`src/rtl/max_pool_pkg.sv`:
```
// Shared types and constants for the max-pool sequencers.
package max_pool_pkg;

  typedef enum logic [2:0] {
    IDLE = 3'd0,
    RD   = 3'd1,
    CAP  = 3'd2,
    WR   = 3'd3,
    DONE = 3'd4
  } state_t;

  // Words are 4 bytes, so a word index becomes a byte address by shifting left 2.
  localparam int          BYTE_SHIFT = 2;
  localparam logic [3:0]  WE_ALL     = 4'hF;

  // Bit k holds the row (dy) / column (dx) offset of window tap k:
  // tap 0..3 -> (0,0) (0,1) (1,0) (1,1).
  localparam logic [3:0]  TAP_DY     = 4'b1100;
  localparam logic [3:0]  TAP_DX     = 4'b1010;

  // Counter width for a given bound, never narrower than one bit.
  function automatic int cnt_w(input int bound);
    return (bound > 1) ? $clog2(bound) : 1;
  endfunction

endpackage

```
`src/rtl/max_pool_1_ctrl_max4.sv`:
```
// Registered signed running maximum: load takes the first sample,
// update keeps the larger of the stored value and the new sample.
module pool_max4 #(
  parameter int DATA_W = 32
) (
  input  logic              clk,
  input  logic              rst_n,
  input  logic              load,
  input  logic              update,
  input  logic [DATA_W-1:0] din,
  output logic [DATA_W-1:0] max_q
);

  // Running-max register; load wins over update.
  always_ff @(posedge clk or negedge rst_n) begin
    if (!rst_n) begin
      max_q <= '0;
    end else if (load) begin
      max_q <= din;
    end else if (update && ($signed(din) > $signed(max_q))) begin
      max_q <= din;
    end
  end

endmodule

```
`src/rtl/max_pool_1_ctrl.sv`:
```
// Sequencer for the first 2x2/stride-2 max-pool stage: reads four source
// words per output pixel, writes their signed maximum to the pooled BRAM.
//
// state | meaning
// ------+-----------------------------------------------------------
// IDLE  | waiting for start; counters cleared when start is taken
// RD    | issue source read for the current tap (4 cycles)
// CAP   | fold in the last tap's read data
// WR    | write the window maximum to the pooled BRAM (1 cycle)
// DONE  | one-cycle done pulse, then back to IDLE
module max_pool_1_ctrl
  import max_pool_pkg::*;
#(
  parameter int          IN_W     = 28,
  parameter int          IN_H     = 28,
  parameter int          CHANNELS = 8,
  parameter int          DATA_W   = 32,
  parameter logic [31:0] SRC_BASE = 32'h0,
  parameter logic [31:0] DST_BASE = 32'h0
) (
  input  logic              clk,
  input  logic              rst_n,
  input  logic              start,
  output logic              busy,
  output logic              done,
  output logic [31:0]       src_addr,
  output logic              src_en,
  input  logic [DATA_W-1:0] src_dout,
  output logic [31:0]       dst_addr,
  output logic              dst_en,
  output logic [3:0]        dst_we,
  output logic [DATA_W-1:0] dst_din
);

  localparam int OW = IN_W / 2;
  localparam int OH = IN_H / 2;
  localparam int XW = cnt_w(OW);
  localparam int RW = cnt_w(OH);
  localparam int CW = cnt_w(CHANNELS);

  localparam logic [XW-1:0] X_LAST = XW'(OW - 1);
  localparam logic [RW-1:0] R_LAST = RW'(OH - 1);
  localparam logic [CW-1:0] C_LAST = CW'(CHANNELS - 1);

  state_t          state_q;
  state_t          state_d;
  logic [1:0]      tap_q;
  logic [XW-1:0]   x_q;
  logic [RW-1:0]   r_q;
  logic [CW-1:0]   c_q;
  logic            last_out;
  logic            max_load;
  logic            max_update;
  logic [DATA_W-1:0] max_q;
  logic [31:0]     src_index;
  logic [31:0]     dst_index;

  assign last_out = (c_q == C_LAST) && (r_q == R_LAST) && (x_q == X_LAST);

  // Read data lags src_en by one cycle: tap 1 sees tap 0's word (load),
  // taps 2..3 and CAP see taps 1..3 (compare-and-update).
  assign max_load   = (state_q == RD) && (tap_q == 2'd1);
  assign max_update = ((state_q == RD) && (tap_q[1] == 1'b1)) || (state_q == CAP);

  assign src_index = 32'(c_q) * 32'(IN_W * IN_H)
                   + (32'(r_q) * 32'd2 + 32'(TAP_DY[tap_q])) * 32'(IN_W)
                   + 32'(x_q) * 32'd2 + 32'(TAP_DX[tap_q]);
  assign dst_index = (32'(c_q) * 32'(OH) + 32'(r_q)) * 32'(OW) + 32'(x_q);

  pool_max4 #(.DATA_W(DATA_W)) u_max4 (
    .clk    (clk),
    .rst_n  (rst_n),
    .load   (max_load),
    .update (max_update),
    .din    (src_dout),
    .max_q  (max_q)
  );

  // State register.
  always_ff @(posedge clk or negedge rst_n) begin
    if (!rst_n) state_q <= IDLE;
    else        state_q <= state_d;
  end

  // Next-state logic; start is only looked at in IDLE.
  always_comb begin
    state_d = state_q;
    case (state_q)
      IDLE:    if (start) state_d = RD;
      RD:      if (tap_q == 2'd3) state_d = CAP;
      CAP:     state_d = WR;
      WR:      state_d = last_out ? DONE : RD;
      DONE:    state_d = IDLE;
      default: state_d = IDLE;
    endcase
  end

  // Tap and pixel counters: cleared on frame start, x fastest then r then c.
  always_ff @(posedge clk or negedge rst_n) begin
    if (!rst_n) begin
      tap_q <= '0;
      x_q   <= '0;
      r_q   <= '0;
      c_q   <= '0;
    end else begin
      case (state_q)
        IDLE: begin
          if (start) begin
            tap_q <= '0;
            x_q   <= '0;
            r_q   <= '0;
            c_q   <= '0;
          end
        end
        // 2-bit tap rolls 3 -> 0, ready for the next window.
        RD: tap_q <= tap_q + 2'd1;
        WR: begin
          if (!last_out) begin
            if (x_q == X_LAST) begin
              x_q <= '0;
              if (r_q == R_LAST) begin
                r_q <= '0;
                c_q <= c_q + CW'(1);
              end else begin
                r_q <= r_q + RW'(1);
              end
            end else begin
              x_q <= x_q + XW'(1);
            end
          end
        end
        default: ;
      endcase
    end
  end

  // Outputs decoded from state; everything idles at zero.
  always_comb begin
    busy     = 1'b0;
    done     = 1'b0;
    src_en   = 1'b0;
    src_addr = '0;
    dst_en   = 1'b0;
    dst_we   = '0;
    dst_addr = '0;
    dst_din  = '0;
    case (state_q)
      RD: begin
        busy     = 1'b1;
        src_en   = 1'b1;
        src_addr = SRC_BASE + (src_index << BYTE_SHIFT);
      end
      CAP: busy = 1'b1;
      WR: begin
        busy     = 1'b1;
        dst_en   = 1'b1;
        dst_we   = WE_ALL;
        dst_addr = DST_BASE + (dst_index << BYTE_SHIFT);
        dst_din  = max_q;
      end
      DONE: done = 1'b1;
      default: ;
    endcase
  end

endmodule

```
`config.mk`:
```
export PLATFORM = ihp-sg13g2
export DESIGN_NAME = max_pool_1_ctrl
export DESIGN_NICKNAME = d
export VERILOG_FILES = /design/src/rtl/max_pool_pkg.sv /design/src/rtl/max_pool_1_ctrl_max4.sv /design/src/rtl/max_pool_1_ctrl.sv
export SDC_FILE = /design/constraint.sdc
export NUM_CORES = 1
export LEC_CHECK = 0
export BUFFER_PORTS_ARGS = -buffer_cell sg13g2_buf_1
export CORE_ASPECT_RATIO = 1.4
export CORE_UTILIZATION = 54
export CTS_BUF_LIST = sg13g2_buf_8
export CTS_CLUSTER_DIAMETER = 50
export DETAILED_ROUTE_END_ITERATION = 16
export PLACE_DENSITY_LB_ADDON = 0.08
export SLEW_MARGIN = 20
export SYNTH_ARGS = -nofsm -noshare
export SYNTH_HDL_FRONTEND = slang
export SYNTH_HIERARCHICAL = 1
export SYNTH_SLANG_ARGS = --single-unit
```
`constraint.sdc`:
```
create_clock -name clk -period 2 [get_ports clk]
set_clock_uncertainty 0.2 [all_clocks]
set_input_delay 0.2 -clock clk [delete_from_list [all_inputs] [get_ports clk]]
set_output_delay 0.2 -clock clk [all_outputs]
set_load 0.01 [all_outputs]
```
==> reports/summary.log, run 1 <==
qor: floorplanning.placement_rows 46
qor: grt.grt.total_usage 12.2%
qor: cts.tritoncts built
qor: timing.worstMarginPinSlew 0.336 ns
qor: placed_design.place_worst_setup_slack -0.0825 ns
qor: power_and_ir_drop.power-per-cell-area 484 nW/um^2
qor: status.failed_checks setup timing
qor: timing.max_fanout_violation_count 0
qor: cts.cts-htree-levels 3
qor: power_and_ir_drop.fraction_of_power_spent_switching_nets 41.3%
qor: drt.metal3_routed_wl 12000 um
qor: cts.clock_sinks 48
qor: synthesis.register_area_share_after_synthesis 19.3%
qor: synthesis.netlist_top_cells_area sg13g2_dfrbpq_1 19%, sg13g2_o21ai_1 8.6%, sg13g2_a221oi_1 5.7%, sg13g2_buf_1 5.7%, sg13g2_nand2_1 5.5%
qor: drt.drt-vias-per-instance 6.25
qor: cts.cts_root_buf sg13g2_buf_8
qor: timing.finalHoldViolations 0
qor: grt.grt_first_pass_wirelength 50000 um
qor: min_path.min_path_type in2reg
qor: power_and_ir_drop.internal_power 4310 uW
qor: cts.clk_transition_reported_paths 0.03 ns
qor: drt.detailedRoute.firstPassIterationCount 4
qor: synthesis.ys_warn_count 4
qor: power_and_ir_drop.max-vdd-ir-drop 10300 uV
qor: synthesis.syn_std_cell_area 12200 sq um
qor: timing.unrepaired_setup_endpoints_after_global_routing yes
qor: layout.final_net_count 1387
qor: floorplanning.fp.dieArea 34500 sq um
qor: cts.cts-hold-fix-buffers 0
qor: drt.ant_nets 0
qor: power_and_ir_drop.power.share.combinational 61.5%
qor: layout.multi_input_area 8010 sq um
qor: drt.post-route-drc-count 0
qor: drt.detail_route.wl_per_cell 23.9 um
qor: floorplanning.design.core.area 22000 sq um
qor: critical_path.worstRegToRegCells 9
qor: grt.gr_overflow_total 0
qor: synthesis.synth_largest_type_area_fraction 19.3%
qor: critical_path.crit_required 1.60 ns
qor: job.max-cap-violations 0
qor: layout.post_route_cells_drive_above_1_share 13.6%
qor: drt.route.top_layer_used Metal5
qor: floorplanning.die_h 213 um
qor: drt.vias 8437
qor: critical_path.cp-start-kind flop
qor: drt.totalWireLength 32200 um
qor: drt.routed-wl-metal4 2660 um
qor: synthesis.yosys.cell_types.count 37
qor: cts.cts-root-to-sink-buffers 2
qor: timing.fmax 455 MHz
qor: timing.fin_setup_tns -1.49 ns
qor: critical_path.worst_r2r_endpoint u_max4/max_q[7]
qor: critical_path.critical_path_arrival 1.80 ns
qor: critical_path.ff2ff_setup_slack 0.06 ns
qor: layout.syn2layout_area_growth 24.6%
qor: layout.sequential_cell_area 2370 sq um
qor: timing.hold_ws 0.0707 ns
qor: grt.antenna_found_initial 0
qor: min_path.hold_end u_max4/max_q[11]
qor: synthesis.synth.top_cells.by_count 115 x sg13g2_o21ai_1, 95 x sg13g2_buf_1, 93 x sg13g2_nand2_1
qor: placed_design.place_congestion 0.545
qor: power_and_ir_drop.static_leakage 0.504 uW
qor: critical_path.crit_path_end_kind output pin
qor: grt.via_count_of_the_first_global_routing_pass 7813
qor: power_and_ir_drop.clock_network_fraction_of_total_power 7.9%
qor: synthesis.synthesis.instances 1052
qor: critical_path.critical_path.max_fanout 8
qor: critical_path.timing.setup.critical_path_class reg2out
qor: floorplanning.initial_core_util 55.5%
qor: floorplanning.tapcell.inserted 0
qor: synthesis.ys_ff_latch 48
qor: placed_design.io_buffer_count 98
qor: layout.diodes 0
qor: power_and_ir_drop.pwr-share-seq 30.5%
qor: floorplanning.num_io_pins 139
qor: min_path.worst_hold_path.num_cells 3
qor: synthesis.synth_top_area_cell sg13g2_dfrbpq_1
qor: floorplanning.die_width 162 um
qor: cts.clk_latency 0.18 ns
qor: grt.grt_max_degree 9
qor: power_and_ir_drop.power.net_switching 3040 uW
qor: timing.final_setup_violation_count 11
qor: status.run_status finished with violations
qor: synthesis.synthFlopType sg13g2_dfrbpq_1
qor: timing.fin_crit_sh 110%
qor: critical_path.reg2reg_from u_max4/max_q[23]
qor: timing.relSlewSlack 86.6%
qor: timing.slew_viol_final 0
qor: placed_design.dp_hpwl 25800 um
qor: synthesis.syn-mean-instance-area 11.6 sq um
qor: min_path.hold_start src_dout[11]
qor: timing.finalCriticalPeriod 2.20 ns
qor: synthesis.synth_most_common_cell sg13g2_o21ai_1
qor: drt.wl_metal2 17500 um
qor: drt.dr.first_iter.drc_count 639
qor: timing.timing.final.ws_setup -0.198 ns
qor: layout.layout.filler_cells 1219
qor: cts.number_of_buffers_created_by_cts 9
qor: power_and_ir_drop.design_power_total 7350 uW
[final cells by class]
cell class | instances | area share [%]
clock buffer | 9 | 1.40
tie | 40 | 1.91
inverter | 81 | 2.94
timing repair buffer | 400 | 25.4
multi-input combinational | 772 | 52.7
sequential | 48 | 15.6
[placed cells by master (no fill, tap or decap), types with 7 or more instances in the layout]
cell,instances
sg13g2_buf_2,62
sg13g2_nor2_1,50
sg13g2_or4_1,35
sg13g2_nand2_1,92
sg13g2_dfrbpq_1,40
sg13g2_a21o_1,13
sg13g2_and2_1,45
sg13g2_nor3_1,14
sg13g2_nor4_2,8
sg13g2_xnor2_1,25
sg13g2_xor2_1,29
sg13g2_a21oi_2,11
sg13g2_buf_1,277
sg13g2_inv_1,78
sg13g2_buf_8,43
sg13g2_nand3_1,55
sg13g2_nand4_1,44
sg13g2_o21ai_1,115
sg13g2_nand2b_1,35
sg13g2_a21oi_1,54
sg13g2_tielo,40
sg13g2_a22oi_1,16
sg13g2_dfrbpq_2,8
sg13g2_a221oi_1,48
sg13g2_buf_4,24
sg13g2_nor2b_1,27
sg13g2_nand3b_1,7
sg13g2_or2_1,9
[sequential cells by signal, summed over array words and instances, names as in the netlist]
register,flops
c_q,3
r_q,4
state_q,3
tap_q,2
u_max4/max_q,32
x_q,4
[critical path: stages, from the launching register on]
cell and delay, ns:
sg13g2_dfrbpq_2 0.19, sg13g2_buf_8 0.09, sg13g2_buf_16 0.08, sg13g2_buf_16 0.07
sg13g2_or2_1 0.11, sg13g2_buf_2 0.08, sg13g2_a21oi_2 0.07, sg13g2_or4_1 0.11
sg13g2_a22oi_1 0.07, sg13g2_a22oi_1 0.13, sg13g2_xor2_1 0.24, sg13g2_buf_1 0.12
sg13g2_a21oi_1 0.07, sg13g2_a21oi_1 0.09, sg13g2_buf_2 0.10
[cells by family (layout without fill, tap and decap cells)]
kind of cell | count (synthesis) | count (layout) | synth area share, %
AO/OA/AOI/OAI | 260 | 260 | 22.3
other | 1 | 40 | 0.0596
flip-flops | 48 | 48 | 19.3
multiplexers | 6 | 6 | 0.894
XOR/XNOR | 54 | 54 | 6.43
buffers and inverters | 231 | 490 | 16.3
AND/OR/NAND/NOR | 452 | 452 | 34.8
[metal layers]
layer / global-route usage (%) / up-vias
Metal1: - / 4225
Metal2: 34.6 / 3794
Metal3: 15.8 / 416
Metal4: 0.509 / 2
Metal5: 0 / -
[how the worst max path moves through the flow]
stage	start	to	slack [ns]	cells after the start
3_5_place_dp	r_q[1]	dst_addr[10]	-0.08	12
5_1_grt	r_q[2]	dst_addr[12]	-0.32	14
3_3_place_gp	r_q[2]	dst_addr[10]	-0.07	13
6_report	r_q[2]	dst_addr[12]	-0.20	14
4_1_cts	r_q[1]	dst_addr[8]	-0.15	12
2_1_floorplan	r_q[1]	src_addr[12]	0.02	10
[power by group through the flow]
stage	Clock [uW]	Sequential (uW)	Combinational [uW]
6_report	583	2240	4520
3_3_place_gp	0	2240	4230
2_1_floorplan	0	2130	3090
5_1_grt	628	2290	4960
3_5_place_dp	0	2240	4300
4_1_cts	592	2240	4380
[through the flow]
step           instance area (sq um)  utilization, %  cells
3_5_place_dp                   14000            63.7   1299
6_report                       15200            69.2   1350
2_1_floorplan                  12500               -   1091
5_1_grt                        15200            69.2   1350
3_3_place_gp                   14000            63.7   1299
4_1_cts                        14700            67.2   1334
[repair_timing]
action,in CTS,in global routing
gates resized for setup,78,59
cloned,0,0
endpoints found under the setup margin,50,59
setup buffers,26,20
pin swaps,45,54
Note: power is estimated with default switching activity, not from simulation.
==> run 2: changes to the inputs <==
- SETUP_SLACK_MARGIN: not set -> 0.02
==> run 2 against run 1 <==
Net effect:
- the flow still finishes with violations (setup timing)
- register-to-register slack about the same
- design area increased by 1.5%
- flip-flop and latch count unchanged
- via count increased by 0.18%
- global-route usage about the same
- critical path type unchanged
- highest routed layer is now Metal4
==> reports/summary.log, run 2 (synthesized netlist as in run 1, its figures left out) <==
qor: status.run_status finished with violations
qor: status.failed_checks setup timing
qor: drt.detail_route.wl_per_cell 24.1 um
qor: layout.sequential_cell_area 2370 sq um
qor: timing.worstMarginPinSlew 0.340 ns
qor: layout.finish.cell_count_without_fillers 1351
qor: timing.unrepaired_setup_endpoints_after_global_routing yes
qor: critical_path.crit_required 1.60 ns
qor: grt.via_count_of_the_first_global_routing_pass 7812
qor: layout.final_core_util 70.2%
qor: timing.final_setup_violation_count 11
qor: critical_path.crit_path_end_kind output pin
qor: floorplanning.design.core.area 22000 sq um
qor: timing.finalHoldViolations 0
qor: grt.antenna_found_initial 0
qor: cts.number_of_buffers_created_by_cts 9
qor: cts.cts_root_buf sg13g2_buf_8
qor: timing.finalCriticalPeriod 2.20 ns
qor: layout.regMostFlops u_max4/max_q
qor: power_and_ir_drop.static_leakage 0.503 uW
qor: grt.global_route.usage.metal4 0.509%
qor: floorplanning.die_h 213 um
qor: critical_path.cp-start-kind flop
qor: timing.max_fanout_violation_count 0
qor: drt.routed-wl-metal4 2610 um
qor: floorplanning.initial_core_util 55.5%
qor: placed_design.placed_cells 1299
qor: critical_path.critical_path_arrival 1.80 ns
qor: layout.layout.filler_cells 1180
qor: power_and_ir_drop.clock_network_fraction_of_total_power 7.7%
qor: layout.reg.largest.list u_max4/max_q: 32 flops, r_q: 4 flops, x_q: 4 flops
qor: placed_design.dp_hpwl 25800 um
qor: power_and_ir_drop.max-vdd-ir-drop 10300 uV
qor: grt.gr_overflow_total 0
qor: power_and_ir_drop.pwr-share-seq 29.7%
qor: grt.grt_util_metal2 34.6%
qor: grt.grt_max_degree 9
qor: grt.global_route.usage.metal3 15.8%
qor: drt.drt-vias-per-instance 6.26
qor: timing.timing.final.ws_setup -0.205 ns
qor: critical_path.worstRegToRegCells 10
qor: drt.ant_nets 0
qor: power_and_ir_drop.power.share.combinational 62.6%
qor: floorplanning.placement_rows 46
qor: layout.multi_input_area 8010 sq um
qor: power_and_ir_drop.fraction_of_power_spent_switching_nets 40.9%
qor: critical_path.critical_path.max_fanout 8
qor: drt.totalWireLength 32500 um
qor: power_and_ir_drop.power.net_switching 3090 uW
qor: grt.grt.total_usage 12.2%
qor: grt.grt-busiest-layer Metal2
qor: drt.wl_metal2 17800 um
qor: cts.cts-root-to-sink-buffers 2
qor: placed_design.io_buffer_count 98
qor: floorplanning.num_io_pins 139
qor: placed_design.place_worst_setup_slack -0.0825 ns
qor: grt.grt_first_pass_wirelength 50000 um
qor: layout.final_net_count 1388
qor: cts.tritoncts built
qor: power_and_ir_drop.power-per-cell-area 490 nW/um^2
qor: placed_design.place_congestion 0.545
qor: layout.syn2layout_area_growth 26.5%
qor: job.max-cap-violations 0
qor: cts.clock_sinks 48
qor: layout.most_frequent_cells_in_the_layout 268 x sg13g2_buf_1, 115 x sg13g2_o21ai_1, 92 x sg13g2_nand2_1, 77 x sg13g2_inv_1, 61 x sg13g2_buf_2
qor: layout.diodes 0
qor: drt.vias 8452
qor: min_path.worst_hold_path.num_cells 3
qor: drt.metal3_routed_wl 12100 um
qor: floorplanning.tapcell.inserted 0
qor: min_path.min_path_type in2reg
qor: layout.number_of_flip_flops_under_the_largest_register_name 32
qor: layout.layout_commonest_cell sg13g2_buf_1
qor: layout.post_route_cells_drive_above_1_share 14.4%
qor: cts.clk_latency 0.18 ns
qor: drt.dr.first_iter.drc_count 807
qor: timing.relSlewSlack 86.4%
qor: timing.slew_viol_final 0
qor: cts.clk_transition_reported_paths 0.03 ns
qor: cts.cts-htree-levels 3
qor: power_and_ir_drop.internal_power 4460 uW
qor: drt.detailedRoute.firstPassIterationCount 5
qor: cts.cts-hold-fix-buffers 0
qor: timing.fmax 454 MHz
qor: drt.post-route-drc-count 0
qor: power_and_ir_drop.design_power_total 7550 uW
qor: floorplanning.die_width 162 um
qor: floorplanning.fp.dieArea 34500 sq um
qor: timing.fin_crit_sh 110%
qor: critical_path.timing.setup.critical_path_class reg2out
==> run 2: final timing paths <==
kind                                   from               end  slack, ns
hold reg to reg                    tap_q[0]          tap_q[0]       0.15
setup reg to reg           u_max4/max_q[23]   u_max4/max_q[0]       0.06
setup / recovery                     r_q[1]      dst_addr[12]      -0.20
max in group asynchronous             rst_n            r_q[2]       0.99
hold / removal                 src_dout[11]  u_max4/max_q[11]       0.07
min in group asynchronous             rst_n  u_max4/max_q[20]       0.16
==> run 2: timing repair <==
item | CTS | global route
setup buffers | 26 | 21
pin swaps | 46 | 64
setup endpoints to repair | 51 | 68
gates resized for setup | 82 | 81
==> run 2: layout make-up <==
type,instances,share of cell area (%)
Multi-Input combinational cell,772,52.0
Timing Repair Buffer,401,26.5
Sequential cell,48,15.4
Inverter,81,2.91
Tie cell,40,1.88
Clock buffer,9,1.38
==> run 2: power by group through the flow <==
stage                     clock (uW)  combinational (uW)  sequential [uW]
after global placement             0                4230             2240
final                            581                4730             2240
after CTS                        592                4390             2240
after global routing             628                5150             2290
after detailed placement           0                4300             2240
after floorplan                    0                3090             2130
==> run 2: worst max-delay path: stages (launching register included) <==
cell and delay [ns]:
sg13g2_dfrbpq_2 0.19, sg13g2_buf_8 0.08, sg13g2_buf_8 0.08, sg13g2_nand3b_1 0.15, sg13g2_o21ai_1 0.07, sg13g2_a221oi_1 0.09, sg13g2_o21ai_1 0.18, sg13g2_buf_8 0.13
sg13g2_a22oi_1 0.08, sg13g2_xor2_1 0.21, sg13g2_buf_1 0.12, sg13g2_a21oi_1 0.07, sg13g2_a21oi_1 0.09, sg13g2_buf_2 0.10
==> run 2: layer usage <==
metal | part of all wire (%) | vias to the layer above
Metal1 | - | 4233
Metal2 | 55 | 3814
Metal3 | 37 | 405
Metal4 | 8.0 | 0
Metal5 | 0 | -
==> run 2: per-stage QoR <==
step | setup TNS [ns] | hold WS, ns | instance area, sq um
after global routing | -3.44 | 0.0702 | 15400
after detailed placement | -2.29 | 0.137 | 14000
after global placement | -1.12 | 0.133 | 14000
final | -1.50 | 0.0715 | 15400
after CTS | -1.21 | 0.0577 | 14800
after floorplan | 0 | 0.0970 | 12500
